`src/rtl/seq_pkg.sv`:
```
// rtl/seq_pkg.sv - shared opcodes, state encoding and line bundle for the sequencer
package seq_pkg;

  localparam int CNT_W_DEFAULT = 16;

  localparam logic [3:0] OP_NOP  = 4'h0;
  localparam logic [3:0] OP_MOVI = 4'h1;
  localparam logic [3:0] OP_MOVA = 4'h2;
  localparam logic [3:0] OP_MOVB = 4'h3;
  localparam logic [3:0] OP_MOVC = 4'h4;
  localparam logic [3:0] OP_MOVD = 4'h5;
  localparam logic [3:0] OP_ADD  = 4'h6;
  localparam logic [3:0] OP_SUB  = 4'h7;
  localparam logic [3:0] OP_JMP  = 4'h8;
  localparam logic [3:0] OP_JG   = 4'h9;
  localparam logic [3:0] OP_IN   = 4'hA;
  localparam logic [3:0] OP_OUT  = 4'hB;
  localparam logic [3:0] OP_PUSH = 4'hC;
  localparam logic [3:0] OP_POP  = 4'hD;
  localparam logic [3:0] OP_NOP2 = 4'hE;
  localparam logic [3:0] OP_HALT = 4'hF;

  typedef enum logic [1:0] {
    ST_IDLE   = 2'd0,
    ST_FETCH  = 2'd1,
    ST_EXEC   = 2'd2,
    ST_HALTED = 2'd3
  } state_t;

  typedef struct packed {
    logic mova;
    logic movb;
    logic movc;
    logic movd;
    logic add;
    logic sub;
    logic jmp;
    logic jg;
    logic in1;
    logic out1;
    logic movi;
    logic push;
    logic pop;
    logic halt;
  } op_lines_t;

endpackage

```
`src/rtl/op_decode.sv`:
```
// rtl/op_decode.sv - combinational 4-bit opcode to one-hot instruction lines
module op_decode
  import seq_pkg::*;
(
  input  logic [3:0] op_i,
  output op_lines_t  lines_o
);

  // Both nop opcodes (0 and E) fall through to the all-zero default.
  always_comb begin
    lines_o = '0;
    case (op_i)
      OP_MOVI: lines_o.movi = 1'b1;
      OP_MOVA: lines_o.mova = 1'b1;
      OP_MOVB: lines_o.movb = 1'b1;
      OP_MOVC: lines_o.movc = 1'b1;
      OP_MOVD: lines_o.movd = 1'b1;
      OP_ADD:  lines_o.add  = 1'b1;
      OP_SUB:  lines_o.sub  = 1'b1;
      OP_JMP:  lines_o.jmp  = 1'b1;
      OP_JG:   lines_o.jg   = 1'b1;
      OP_IN:   lines_o.in1  = 1'b1;
      OP_OUT:  lines_o.out1 = 1'b1;
      OP_PUSH: lines_o.push = 1'b1;
      OP_POP:  lines_o.pop  = 1'b1;
      OP_HALT: lines_o.halt = 1'b1;
      default: lines_o = '0;
    endcase
  end

endmodule

```
`src/rtl/seq_ctrl.sv`:
```
// rtl/seq_ctrl.sv - fetch/execute sequencer with run/step control, I/O wait states
// and a retired-instruction counter
module seq_ctrl
  import seq_pkg::*;
#(
  parameter int CNT_W = CNT_W_DEFAULT
) (
  input  logic             clk,
  input  logic             rst,
  input  logic             run,
  input  logic             step,
  input  logic [7:0]       ir,
  input  logic             in_vld,
  input  logic             out_rdy,
  output logic             sm,
  output logic             mova,
  output logic             movb,
  output logic             movc,
  output logic             movd,
  output logic             add,
  output logic             sub,
  output logic             jmp,
  output logic             jg,
  output logic             in1,
  output logic             out1,
  output logic             movi,
  output logic             push,
  output logic             pop,
  output logic             halt,
  output logic [1:0]       state,
  output logic [CNT_W-1:0] icount
);

  state_t           state_q, state_d;
  logic             step_q, step_d;
  logic [CNT_W-1:0] icount_q, icount_d;

  op_lines_t dec;
  logic      in_exec;
  logic      io_wait;
  logic      done;
  logic      ir_operand_unused;

  op_decode u_dec (
    .op_i    (ir[7:4]),
    .lines_o (dec)
  );

  assign ir_operand_unused = ^ir[3:0];

  assign in_exec = (state_q == ST_EXEC);
  assign io_wait = (dec.in1 && !in_vld) || (dec.out1 && !out_rdy);
  assign done    = in_exec && !io_wait;

  always_ff @(posedge clk or posedge rst) begin
    if (rst) begin
      state_q  <= ST_IDLE;
      step_q   <= 1'b0;
      icount_q <= '0;
    end else begin
      state_q  <= state_d;
      step_q   <= step_d;
      icount_q <= icount_d;
    end
  end

  // run outranks step in IDLE; completion decides between FETCH, IDLE and HALTED.
  always_comb begin
    state_d  = state_q;
    step_d   = step_q;
    icount_d = icount_q;
    case (state_q)
      ST_IDLE: begin
        if (run) begin
          state_d = ST_FETCH;
          step_d  = 1'b0;
        end else if (step) begin
          state_d = ST_FETCH;
          step_d  = 1'b1;
        end
      end
      ST_FETCH: state_d = ST_EXEC;
      ST_EXEC: begin
        if (done) begin
          icount_d = icount_q + CNT_W'(1);
          if (dec.halt) begin
            state_d = ST_HALTED;
          end else if (run && !step_q) begin
            state_d = ST_FETCH;
          end else begin
            state_d = ST_IDLE;
            step_d  = 1'b0;
          end
        end
      end
      ST_HALTED: state_d = ST_HALTED;
      default:   state_d = ST_IDLE;
    endcase
  end

  // sm stays high outside FETCH so ir_ld/pc_in/ram_re stay quiet while parked.
  always_comb begin
    sm     = (state_q != ST_FETCH);
    state  = state_q;
    icount = icount_q;
    mova   = in_exec && dec.mova;
    movb   = in_exec && dec.movb;
    movc   = in_exec && dec.movc;
    movd   = in_exec && dec.movd;
    add    = in_exec && dec.add;
    sub    = in_exec && dec.sub;
    jmp    = in_exec && dec.jmp;
    jg     = in_exec && dec.jg;
    in1    = in_exec && dec.in1 && in_vld;
    out1   = in_exec && dec.out1 && out_rdy;
    movi   = in_exec && dec.movi;
    push   = in_exec && dec.push;
    pop    = in_exec && dec.pop;
    halt   = (in_exec && dec.halt) || (state_q == ST_HALTED);
  end

endmodule

```
`config.mk`:
```
export PLATFORM = ihp-sg13g2
export DESIGN_NAME = seq_ctrl
export DESIGN_NICKNAME = d
export VERILOG_FILES = /design/src/rtl/seq_pkg.sv /design/src/rtl/op_decode.sv /design/src/rtl/seq_ctrl.sv
export SDC_FILE = /design/constraint.sdc
export NUM_CORES = 1
export LEC_CHECK = 0
export ABC_AREA = 1
export BUFFER_PORTS_ARGS = -buffer_cell sg13g2_buf_2
export CAP_MARGIN = 40
export CORE_UTILIZATION = 50
export DETAILED_ROUTE_END_ITERATION = 8
export PLACE_DENSITY = 0.86
export SYNTH_ARGS = -nofsm -noshare
export SYNTH_HDL_FRONTEND = slang
export SYNTH_HIERARCHICAL = 1
export SYNTH_SLANG_ARGS = --single-unit
```
`constraint.sdc`:
```
create_clock -name clk -period 1.3 [get_ports clk]
set_clock_uncertainty 0.2 [all_clocks]
set_input_delay 0.26 -clock clk [delete_from_list [all_inputs] [get_ports clk]]
set_output_delay 0.26 -clock clk [all_outputs]
set_load 0.01 [all_outputs]
```
==> results of run 1 <==
## layout make-up
| type | instances | share of cell area |
|---|---|---|
| clock buffer | 5 | 0.0157 |
| multi-input combinational | 99 | 0.349 |
| sequential | 19 | 0.326 |
| timing repair buffer | 81 | 0.257 |
| clock inverter | 1 | 0.00189 |
| inverter | 21 | 0.0509 |
## worst max path at each step
stage	from	end	slack (ps)	cells past startpoint
6_report	ir[5]	pop	-30	7
5_1_grt	ir[5]	pop	-80	7
4_1_cts	state[0]$_DFFE_PP0P_	jg	0.7	6
3_5_place_dp	ir[4]	icount[3]$_DFFE_PP0P_	-80	13
3_3_place_gp	ir[6]	icount[3]$_DFFE_PP0P_	-50	13
2_1_floorplan	ir[4]	icount[3]$_DFFE_PP0P_	80	12
## power groups by stage
stage	Clock [mW]	Sequential (mW)	Combinational, mW
6_report	0.200	1.05	0.858
3_5_place_dp	0	1.06	0.645
2_1_floorplan	0	1.09	0.319
3_3_place_gp	0	1.05	0.624
4_1_cts	0.208	1.04	0.746
5_1_grt	0.234	1.06	0.943
## flip-flops by register name (all words and copies together), names as in the netlist
| register | count |
|---|---|
| icount | 16 |
| state | 2 |
| step_q | 1 |
## through the flow
stage | power (mW) | hold WS (ps)
2_1_floorplan | 1.41 | 69.4
6_report | 2.10 | 93.2
3_5_place_dp | 1.71 | 87.9
4_1_cts | 1.99 | 96.3
5_1_grt | 2.23 | 114
3_3_place_gp | 1.67 | 82.8
## timing repair
item / in CTS / in global routing
resized for setup: 7 / 14
endpoints found under the setup margin: 11 / 16
setup buffers: 3 / 9
## cell families (layout without fill, tap and decap cells)
| logic type | after synthesis | after routing |
|---|---|---|
| simple gates | 78 | 78 |
| buf+inv | 22 | 108 |
| flops | 19 | 19 |
| xor+xnor | 12 | 12 |
| compound gates | 9 | 9 |
## placed cells by master, fill, tap and decap left out, drive strengths merged
cell,n
a221oi,1
dfrbpq,19
buf,86
and3,2
nor3,4
inv,22
xor2,2
nand4,2
nand3,6
nor2,21
o21ai,1
a21oi,7
xnor2,10
nor4,1
nor2b,18
nand2,24
## routing by layer
metal,vias up,track usage,part of all wire
Metal1,620,-,-
Metal2,531,0.183,0.55
Metal3,35,0.0954,0.41
Metal4,0,0,0.033
Metal5,-,0,0
==> out/results.ini, run 1 <==
[timing]
relSlewSlack = 0.938
hold_violations = 0
timing.final.max_slew_violations = 0
finalSetupViolations = 2
setup_ws_ps = -31.4
timing.final.crit_period_ps = 1330
final_min_period_over_clock_period = 1.02
worst-slew-pin-transition_ps = 155
max_clock_freq_mhz = 751
fanout_violations = 0
setup-tns-final_ps = -33.7
setup_repair_after_global_routing_missed_its_margin = true

[cts]
insertion_delay_ps = 190
tritoncts = done
cts_hold_buffers = 0
numClockSinks = 19
cts-root-to-sink-buffers = 2
clk_pin_slew_worst_paths_ps = 50
cts_buffers = 5
ctsHtreeMaxLevel = 2
cts_root_buf = sg13g2_buf_2

[min_path]
hold_path_class = flop to flop
worst_hold_depth = 1
min_from = icount[6]$_DFFE_PP0P_
hold-path-endpoint = icount[6]$_DFFE_PP0P_

[detailed_routing]
drt_iter0_drc = 69
dr_total_vias = 1186
routed_wl_um = 4490
wl_metal3_um = 1860
drtAntennaViolNets = 0
route.detailed.vias_per_inst = 5.25
remaining_drc_errors = 0
detailroute.wirelength.metal4_um = 146
firstDrtPassIters = 4
post_drt_wl_per_cell_um = 19.8
route.layer.metal2.wl_um = 2480

[floorplan]
tap_cells = 0
floorplan.core_area_um2 = 3860
row_count = 16
die_height_um = 99.2
initial_core_util = 0.533
die_boundary_width_um = 99.2
die_outline_area_um2 = 9830
top_level_ports = 47

[layout]
areaGrowthSynthToFinish_pct = 40.2
ff_latch_area_um2 = 940
fillcell_total = 179
multiInputGateArea_um2 = 1010
drive_gt1_frac = 0.412
stdcell_count = 226
fin_nets = 241
design_area_um2 = 2880
antenna_cells = 0
postLayoutCoreUtil = 0.747

[yosys]
synth.area.top_cells = sg13g2_dfrbpq_1 (45%), sg13g2_xnor2_1 (7.1%), sg13g2_nor2_1 (6.7%)
complex_gate_fraction_of_the_synthesized_area = 0.0423
synth.net_count = 154
dominant_combinational_cell_family_by_area_after_synthesis = simple AND/OR/NAND/NOR gates
synth_largest_type_area_fraction = 0.452
synthesis_stage_register_bit_count = 19
synth_cells = 140
yosys_warnings = 4
synth-simple-area-share = 0.346
synth.area.mux_share = 0
synth_seq_area_share = 0.452
synth_xor_xnor_area_share = 0.0847
mappedNetlistArea_um2 = 2060
synth_ff_type = sg13g2_dfrbpq_1
most_common_library_cells_after_synthesis = sg13g2_dfrbpq_1 (19), sg13g2_nor2_1 (19), sg13g2_nor2b_1 (15)
netlist-cell-type-count = 22
syn_avg_cell_area_um2 = 14.7
post-synth-top-area-cell = sg13g2_dfrbpq_1

[worst_setup_path]
critical_path.max_fanout = 4
critical_path_arrival_ps = 870
crit_path_top_delay_cell = sg13g2_nor2b_2
worst_path_most_repeated_cell = sg13g2_buf_2
end_kind = output port
capturing_point_of_the_worst_reg2reg_path = icount[15]$_DFFE_PP0P_
cp.required_ps = 840
start_kind = input port
cp_slowest_stage_delay_ps = 140
worst-setup-path-type = input port to output port
crit_buf_inv = 4
critical-path-top-delay-family = simple AND/OR/NAND/NOR gates
r2r_setup_slack_ps = 60
worst-r2r-cell-count = 8
rr_startpoint = icount[2]$_DFFE_PP0P_
timing.critical_path.cells = buf_2, buf_1, inv_4, nand2_2, nor2_1, nor2b_2, buf_2

[global_route]
grt_pass1_vias = 1172
groute.usage.overall = 0.0670
globalRouteOverflowTotal = 0
antenna_found_initial = 0
grt_pass1_wl_um = 7120
pin_count_of_the_biggest_net_entering_global_routing = 8

[placement]
post_dp_cell_area_um2 = 2640
dp.final_hpwl_um = 3510
post-place-ws_ps = -75.5
gp_congestion = 0.501
place_inst = 209
io_buffer_count = 42

[pwr]
share_seq_of_total_power = 0.497
power_switching_share = 0.286
p_sw_mw = 0.601
power-per-cell-area_nw_per_um2 = 729
p_leak_nw = 81.9
intPower_mw = 1.50
clock_power_share = 0.095
vdd_drop_max_uv = 8530
power.combinational.fraction = 0.408

[outcome]
status = finished with violations
violations = setup timing

[flow_run]
timing.max_cap.violations = 0

Power figures use the tool's default switching activity.
==> run 2: changes to the inputs <==
MAX_ROUTING_LAYER = Metal4   (was default)
==> run 2 against run 1 <==
- sequential share of layout area did not move
- largest cell class unchanged
- worst setup slack barely moved
- combinational power shrank 0.5%
- the run still ends with setup timing unresolved
- critical endpoint unchanged
- non-clock buffer count did not move
- die area did not move
- core utilization unchanged
- clock power barely moved
- final cell count is the same
- register-to-register slack barely moved
- first-iteration DRC count is 2.9% higher
- critical path type unchanged
- total power shrank 0.23%
- global-route usage grew 2.6 points
- highest routed layer unchanged
==> out/results.ini, run 2 (synthesis gave the netlist of run 1 again) <==
[cts]
numClockSinks = 19  ; unchanged
cts-root-to-sink-buffers = 2  ; unchanged
cts_root_buf = sg13g2_buf_2
cts_hold_buffers = 0  ; unchanged
tritoncts = done
cts_buffers = 5  ; unchanged
clk_pin_slew_worst_paths_ps = 50  ; about the same
insertion_delay_ps = 190  ; about the same
ctsHtreeMaxLevel = 2  ; unchanged

[layout]
antenna_cells = 0  ; unchanged
most_frequent_cells_in_the_layout = sg13g2_buf_2 (50), sg13g2_buf_1 (33), sg13g2_nor2_1 (17)
drive_gt1_frac = 0.412  ; unchanged
mostFrequentLayoutCell = sg13g2_buf_2
fillcell_total = 179  ; unchanged
ff_latch_area_um2 = 940  ; unchanged
design_area_um2 = 2880  ; unchanged
largest_reg_flops = 16  ; unchanged
areaGrowthSynthToFinish_pct = 40.2  ; unchanged
multiInputGateArea_um2 = 1010  ; unchanged
stdcell_count = 226  ; unchanged
fin_nets = 241  ; unchanged

[timing]
max_clock_freq_mhz = 751  ; about the same
final_min_period_over_clock_period = 1.02  ; about the same
setup_ws_ps = -31.0  ; +0.438 ps
timing.final.max_slew_violations = 0  ; unchanged
hold_violations = 0  ; unchanged
fanout_violations = 0  ; unchanged
finalSetupViolations = 2  ; unchanged
setup_repair_after_global_routing_missed_its_margin = true
worst-slew-pin-transition_ps = 155  ; -0.0618 ps
relSlewSlack = 0.938  ; about the same
timing.final.crit_period_ps = 1330  ; -0.438 ps

[placement]
io_buffer_count = 42  ; unchanged
place_inst = 209  ; unchanged
gp_congestion = 0.628  ; +25%
dp.final_hpwl_um = 3510  ; unchanged
post-place-ws_ps = -75.5  ; unchanged
post_dp_cell_area_um2 = 2640  ; unchanged

[global_route]
antenna_found_initial = 0  ; unchanged
groute.usage.overall = 0.0932  ; +0.0262
grt_pass1_wl_um = 7130  ; +0.11%
grt_pass1_vias = 1181  ; +0.77%
globalRouteOverflowTotal = 0  ; unchanged
pin_count_of_the_biggest_net_entering_global_routing = 8  ; unchanged

[floorplan]
initial_core_util = 0.533  ; unchanged
top_level_ports = 47  ; unchanged
row_count = 16  ; unchanged
die_outline_area_um2 = 9830  ; unchanged
tap_cells = 0  ; unchanged
floorplan.core_area_um2 = 3860  ; unchanged
die_boundary_width_um = 99.2  ; unchanged
die_height_um = 99.2  ; unchanged

[worst_setup_path]
worst-setup-path-type = input port to output port
critical_path_arrival_ps = 870  ; about the same
cp.required_ps = 840  ; about the same
worst_path_most_repeated_cell = sg13g2_buf_2
start_kind = input port
cp_slowest_stage_delay_ps = 140  ; about the same
crit_path_top_delay_cell = sg13g2_nor2b_2
end_kind = output port
timing.critical_path.cells = buf_2, buf_1, inv_4, nand2_2, nor2_1, nor2b_2, buf_2
critical_path.max_fanout = 4  ; unchanged

[detailed_routing]
route.detailed.vias_per_inst = 5.26  ; +0.17%
drtAntennaViolNets = 0  ; unchanged
drt_iter0_drc = 71  ; +2.9%
dr_total_vias = 1188  ; +0.17%
firstDrtPassIters = 4  ; unchanged
remaining_drc_errors = 0  ; unchanged
post_drt_wl_per_cell_um = 19.9  ; +0.47%
routed_wl_um = 4510  ; +0.47%

[min_path]
hold_path_class = flop to flop

[outcome]
status = finished with violations
violations = setup timing

[pwr]
p_leak_nw = 81.9  ; unchanged
power-per-cell-area_nw_per_um2 = 727  ; -0.23%
vdd_drop_max_uv = 8510  ; -0.23%

[flow_run]
timing.max_cap.violations = 0  ; unchanged

-- run 2: cell counts in the layout (fill, tap and decap cells not counted) --
No cell type changed its count.
-- run 2: power by group --
part | switching (mW) | total (mW) | internal [mW]
registers | 0.0563 | 1.04 | 0.989
logic | 0.419 | 0.854 | 0.435
clock network | 0.120 | 0.199 | 0.0788
total | 0.596 | 2.10 | 1.50
-- run 2: critical path: cells and delay by family --
family | cells | cell delay, ps
and+or+nand+nor | 3 | 330
buffers and inverters | 4 | 280
-- run 2: path summary, 6_finish.rpt --
kind | from | end | slack, ps | cells past startpoint
worst max-delay path | ir[5] | pop | -30 | 7
worst min-delay path | icount[6]$_DFFE_PP0P_ | icount[6]$_DFFE_PP0P_ | 90 | 1
max in group asynchronous | rst | icount[7]$_DFFE_PP0P_ | 510 | 3
worst min register to register | icount[6]$_DFFE_PP0P_ | icount[6]$_DFFE_PP0P_ | 90 | 1
worst max register to register | icount[2]$_DFFE_PP0P_ | icount[15]$_DFFE_PP0P_ | 70 | 8
min in group asynchronous | rst | icount[6]$_DFFE_PP0P_ | 180 | 2
-- run 2: layout make-up --
cell class,instances,area share
clock buffers,5,0.0157
clock inverters,1,0.00189
inverters,21,0.0509
multi-input cells,99,0.349
flip-flops and latches,19,0.326
repair buffers,81,0.257
-- run 2: through the flow --
| stage | setup TNS [ps] | utilization | hold slack (ps) | total power [mW] |
|---|---|---|---|---|
| after detailed placement | -570 | 0.684 | 87.9 | 1.71 |
| final | -35.2 | 0.747 | 93.7 | 2.10 |
| after global routing | -532 | 0.747 | 114 | 2.23 |
| after global placement | -276 | 0.684 | 82.8 | 1.67 |
| after CTS | 0 | 0.711 | 96.3 | 1.99 |
| after floorplan | 0 | - | 69.4 | 1.41 |
-- run 2: repair_timing --
action                     CTS  global route
setup endpoints to repair   11            16
resized for setup            7            14
setup buffers                3             9
-- run 2: per-layer routing --
| layer | routed length, um | share of wire | GRT usage |
|---|---|---|---|
| Metal2 | 2420 | 0.54 | 0.183 |
| Metal3 | 1860 | 0.41 | 0.0954 |
| Metal4 | 223 | 0.049 | 0 |
| Metal5 | 0 | 0 | - |
==> run 3: changes to the inputs <==
REMOVE_ABC_BUFFERS = 1   (was default)
==> run 3 against run 2 <==
- the run still ends with setup timing unresolved
- register-to-register slack worse by 50 ps
- total power up 1.3%
- via count barely moved
- core utilization increased by 1.3 points
- fmax is 1.7% higher
- flip-flop and latch count stayed put
- combinational power increased by 2%
- first-iteration DRC count increased by 32%
- worst hold slack better by 13 ps
- sequential share of layout area fell by 0.44 points
- critical path depth shrank 1
- count of clock-buffer cells in the layout stayed put
- critical endpoint is now sub
==> out/results.ini, run 3 (synthesis gave the netlist of run 1 again) <==
[worst_setup_path]
cp_slowest_stage_delay_ps = 140  ; about the same
critical_path.max_fanout = 4  ; unchanged
timing.critical_path.cells = buf_2, buf_2, nand2_2, nor2_1, nor2b_1, buf_2
worst-setup-path-type = input port to output port
critical_path_arrival_ps = 850  ; -20 ps
start_kind = input port
cp.required_ps = 840  ; about the same
worst_path_most_repeated_cell = sg13g2_buf_2
crit_path_top_delay_cell = sg13g2_nor2b_1
end_kind = output port

[timing]
final_min_period_over_clock_period = 1.01  ; -0.0175
setup_ws_ps = -8.21  ; +22.8 ps
finalSetupViolations = 1  ; -1
timing.final.max_slew_violations = 0  ; unchanged
timing.final.crit_period_ps = 1310  ; -22.8 ps
max_clock_freq_mhz = 764  ; +1.7%
hold_violations = 0  ; unchanged
worst-slew-pin-transition_ps = 172  ; +17.0 ps
setup_repair_after_global_routing_missed_its_margin = true
fanout_violations = 0  ; unchanged
relSlewSlack = 0.931  ; -0.00678

[detailed_routing]
dr_total_vias = 1189  ; +0.084%
post_drt_wl_per_cell_um = 20.8  ; +4.3%
remaining_drc_errors = 0  ; unchanged
routed_wl_um = 4830  ; +7.1%
drt_iter0_drc = 94  ; +32%
route.detailed.vias_per_inst = 5.13  ; -2.5%
drtAntennaViolNets = 0  ; unchanged
firstDrtPassIters = 4  ; unchanged

[global_route]
pin_count_of_the_biggest_net_entering_global_routing = 9  ; +1
globalRouteOverflowTotal = 0  ; unchanged
grt_pass1_wl_um = 6980  ; -2.0%
grt_pass1_vias = 1138  ; -3.6%
groute.usage.overall = 0.0901  ; -0.00306
antenna_found_initial = 0  ; unchanged

[floorplan]
row_count = 16  ; unchanged
tap_cells = 0  ; unchanged
top_level_ports = 47  ; unchanged
initial_core_util = 0.533  ; unchanged
die_outline_area_um2 = 9830  ; unchanged
die_boundary_width_um = 99.2  ; unchanged
die_height_um = 99.2  ; unchanged
floorplan.core_area_um2 = 3860  ; unchanged

[outcome]
violations = setup timing
status = finished with violations

[pwr]
vdd_drop_max_uv = 7150  ; -16%
power-per-cell-area_nw_per_um2 = 724  ; -0.48%
design_power_total_mw = 2.12  ; +1.3%
p_leak_nw = 77.3  ; -5.7%

[layout]
mostFrequentLayoutCell = sg13g2_buf_2
fin_nets = 247  ; +2.5%
largest_reg_flops = 16  ; unchanged
drive_gt1_frac = 0.457  ; +0.0454
antenna_cells = 0  ; unchanged
design_area_um2 = 2940  ; +1.8%
areaGrowthSynthToFinish_pct = 42.7
most_frequent_cells_in_the_layout = sg13g2_buf_2 (53), sg13g2_buf_1 (37), sg13g2_inv_1 (14)
fillcell_total = 185  ; +3.4%

[min_path]
hold_path_class = flop to flop

[cts]
cts-root-to-sink-buffers = 2  ; unchanged
clk_pin_slew_worst_paths_ps = 50  ; about the same
ctsHtreeMaxLevel = 2  ; unchanged
cts_hold_buffers = 0  ; unchanged
cts_buffers = 5  ; unchanged
tritoncts = done
insertion_delay_ps = 180  ; about the same
numClockSinks = 19  ; unchanged
cts_root_buf = sg13g2_buf_2

[placement]
io_buffer_count = 42  ; unchanged
post_dp_cell_area_um2 = 2640  ; unchanged
gp_congestion = 0.624  ; -0.61%
dp.final_hpwl_um = 3790  ; +8.0%

[flow_run]
timing.max_cap.violations = 0  ; unchanged

[run 3: cell types whose count changed in the layout (fill, tap and decap cells not counted), moves of 2 or more]
cell and delta:
sg13g2_nor2_1 -5, sg13g2_nor2_2 +5, sg13g2_buf_1 +4, sg13g2_buf_2 +3
sg13g2_dfrbpq_1 -2, sg13g2_dfrbpq_2 +2, sg13g2_nand2_1 -2, sg13g2_nand2_2 +2
[run 3: layout make-up]
| cell class | instances | area [um2] | share of cell area |
|---|---|---|---|
| flip-flops and latches | 19 | 943 | 0.321 |
| inverters | 21 | 147 | 0.0501 |
| clock buffers | 5 | 45.4 | 0.0155 |
| repair buffers | 87 | 751 | 0.256 |
| multi-input cells | 99 | 1040 | 0.355 |
| clock inverters | 1 | 5.44 | 0.00185 |
[run 3: through the flow]
| stage | worst slack (ps) | setup TNS (ps) | hold WS [ps] | instances | util |
|---|---|---|---|---|---|
| after detailed placement | -122 | -928 | 98.8 | 209 | 0.684 |
| after CTS | 1.64 | 0 | 108 | 217 | 0.711 |
| after floorplan | 31.8 | 0 | 69.4 | 139 | - |
| after global routing | -82.8 | -317 | 122 | 232 | 0.760 |
| final | -8.21 | -8.21 | 106 | 232 | 0.760 |
| after global placement | -49.1 | -252 | 80.1 | 209 | 0.684 |
[run 3: path summary, 6_finish.rpt]
check                                       from                endpoint  slack (ps)  depth (start not counted)
hold reg to reg            icount[6]$_DFFE_PP0P_   icount[6]$_DFFE_PP0P_         110                          1
setup / recovery                           ir[6]                     sub          -8                          6
min in group asynchronous                    rst   icount[3]$_DFFE_PP0P_         210                          2
setup reg to reg           icount[1]$_DFFE_PP0P_  icount[14]$_DFFE_PP0P_          20                          8
hold / removal             icount[6]$_DFFE_PP0P_   icount[6]$_DFFE_PP0P_         110                          1
max in group asynchronous                    rst      step_q$_DFFE_PP0P_         470                          3
[run 3: metal layers]
layer | share of wire | global-route usage | wire [um]
Metal2 | 0.59 | 0.182 | 2840
Metal3 | 0.39 | 0.0878 | 1860
Metal4 | 0.026 | 0.00152 | 127
Metal5 | 0 | - | 0
[run 3: critical path: cells and delay by family]
kind	cells	cell delay, ps
and+or+nand+nor	3	320
buffers and inverters	3	270
[run 3: power breakdown]
group          switching [mW]  internal (mW)
clock                   0.117         0.0787
sequential             0.0604          0.995
combinational           0.457          0.417
[run 3: what timing repair did]
action / 4_1_cts / 5_1_grt
cloned: 0 / 0
resized for setup: 7 / 25
endpoints found under the setup margin: 11 / 19
pin swaps: 0 / 7
setup buffers: 3 / 15
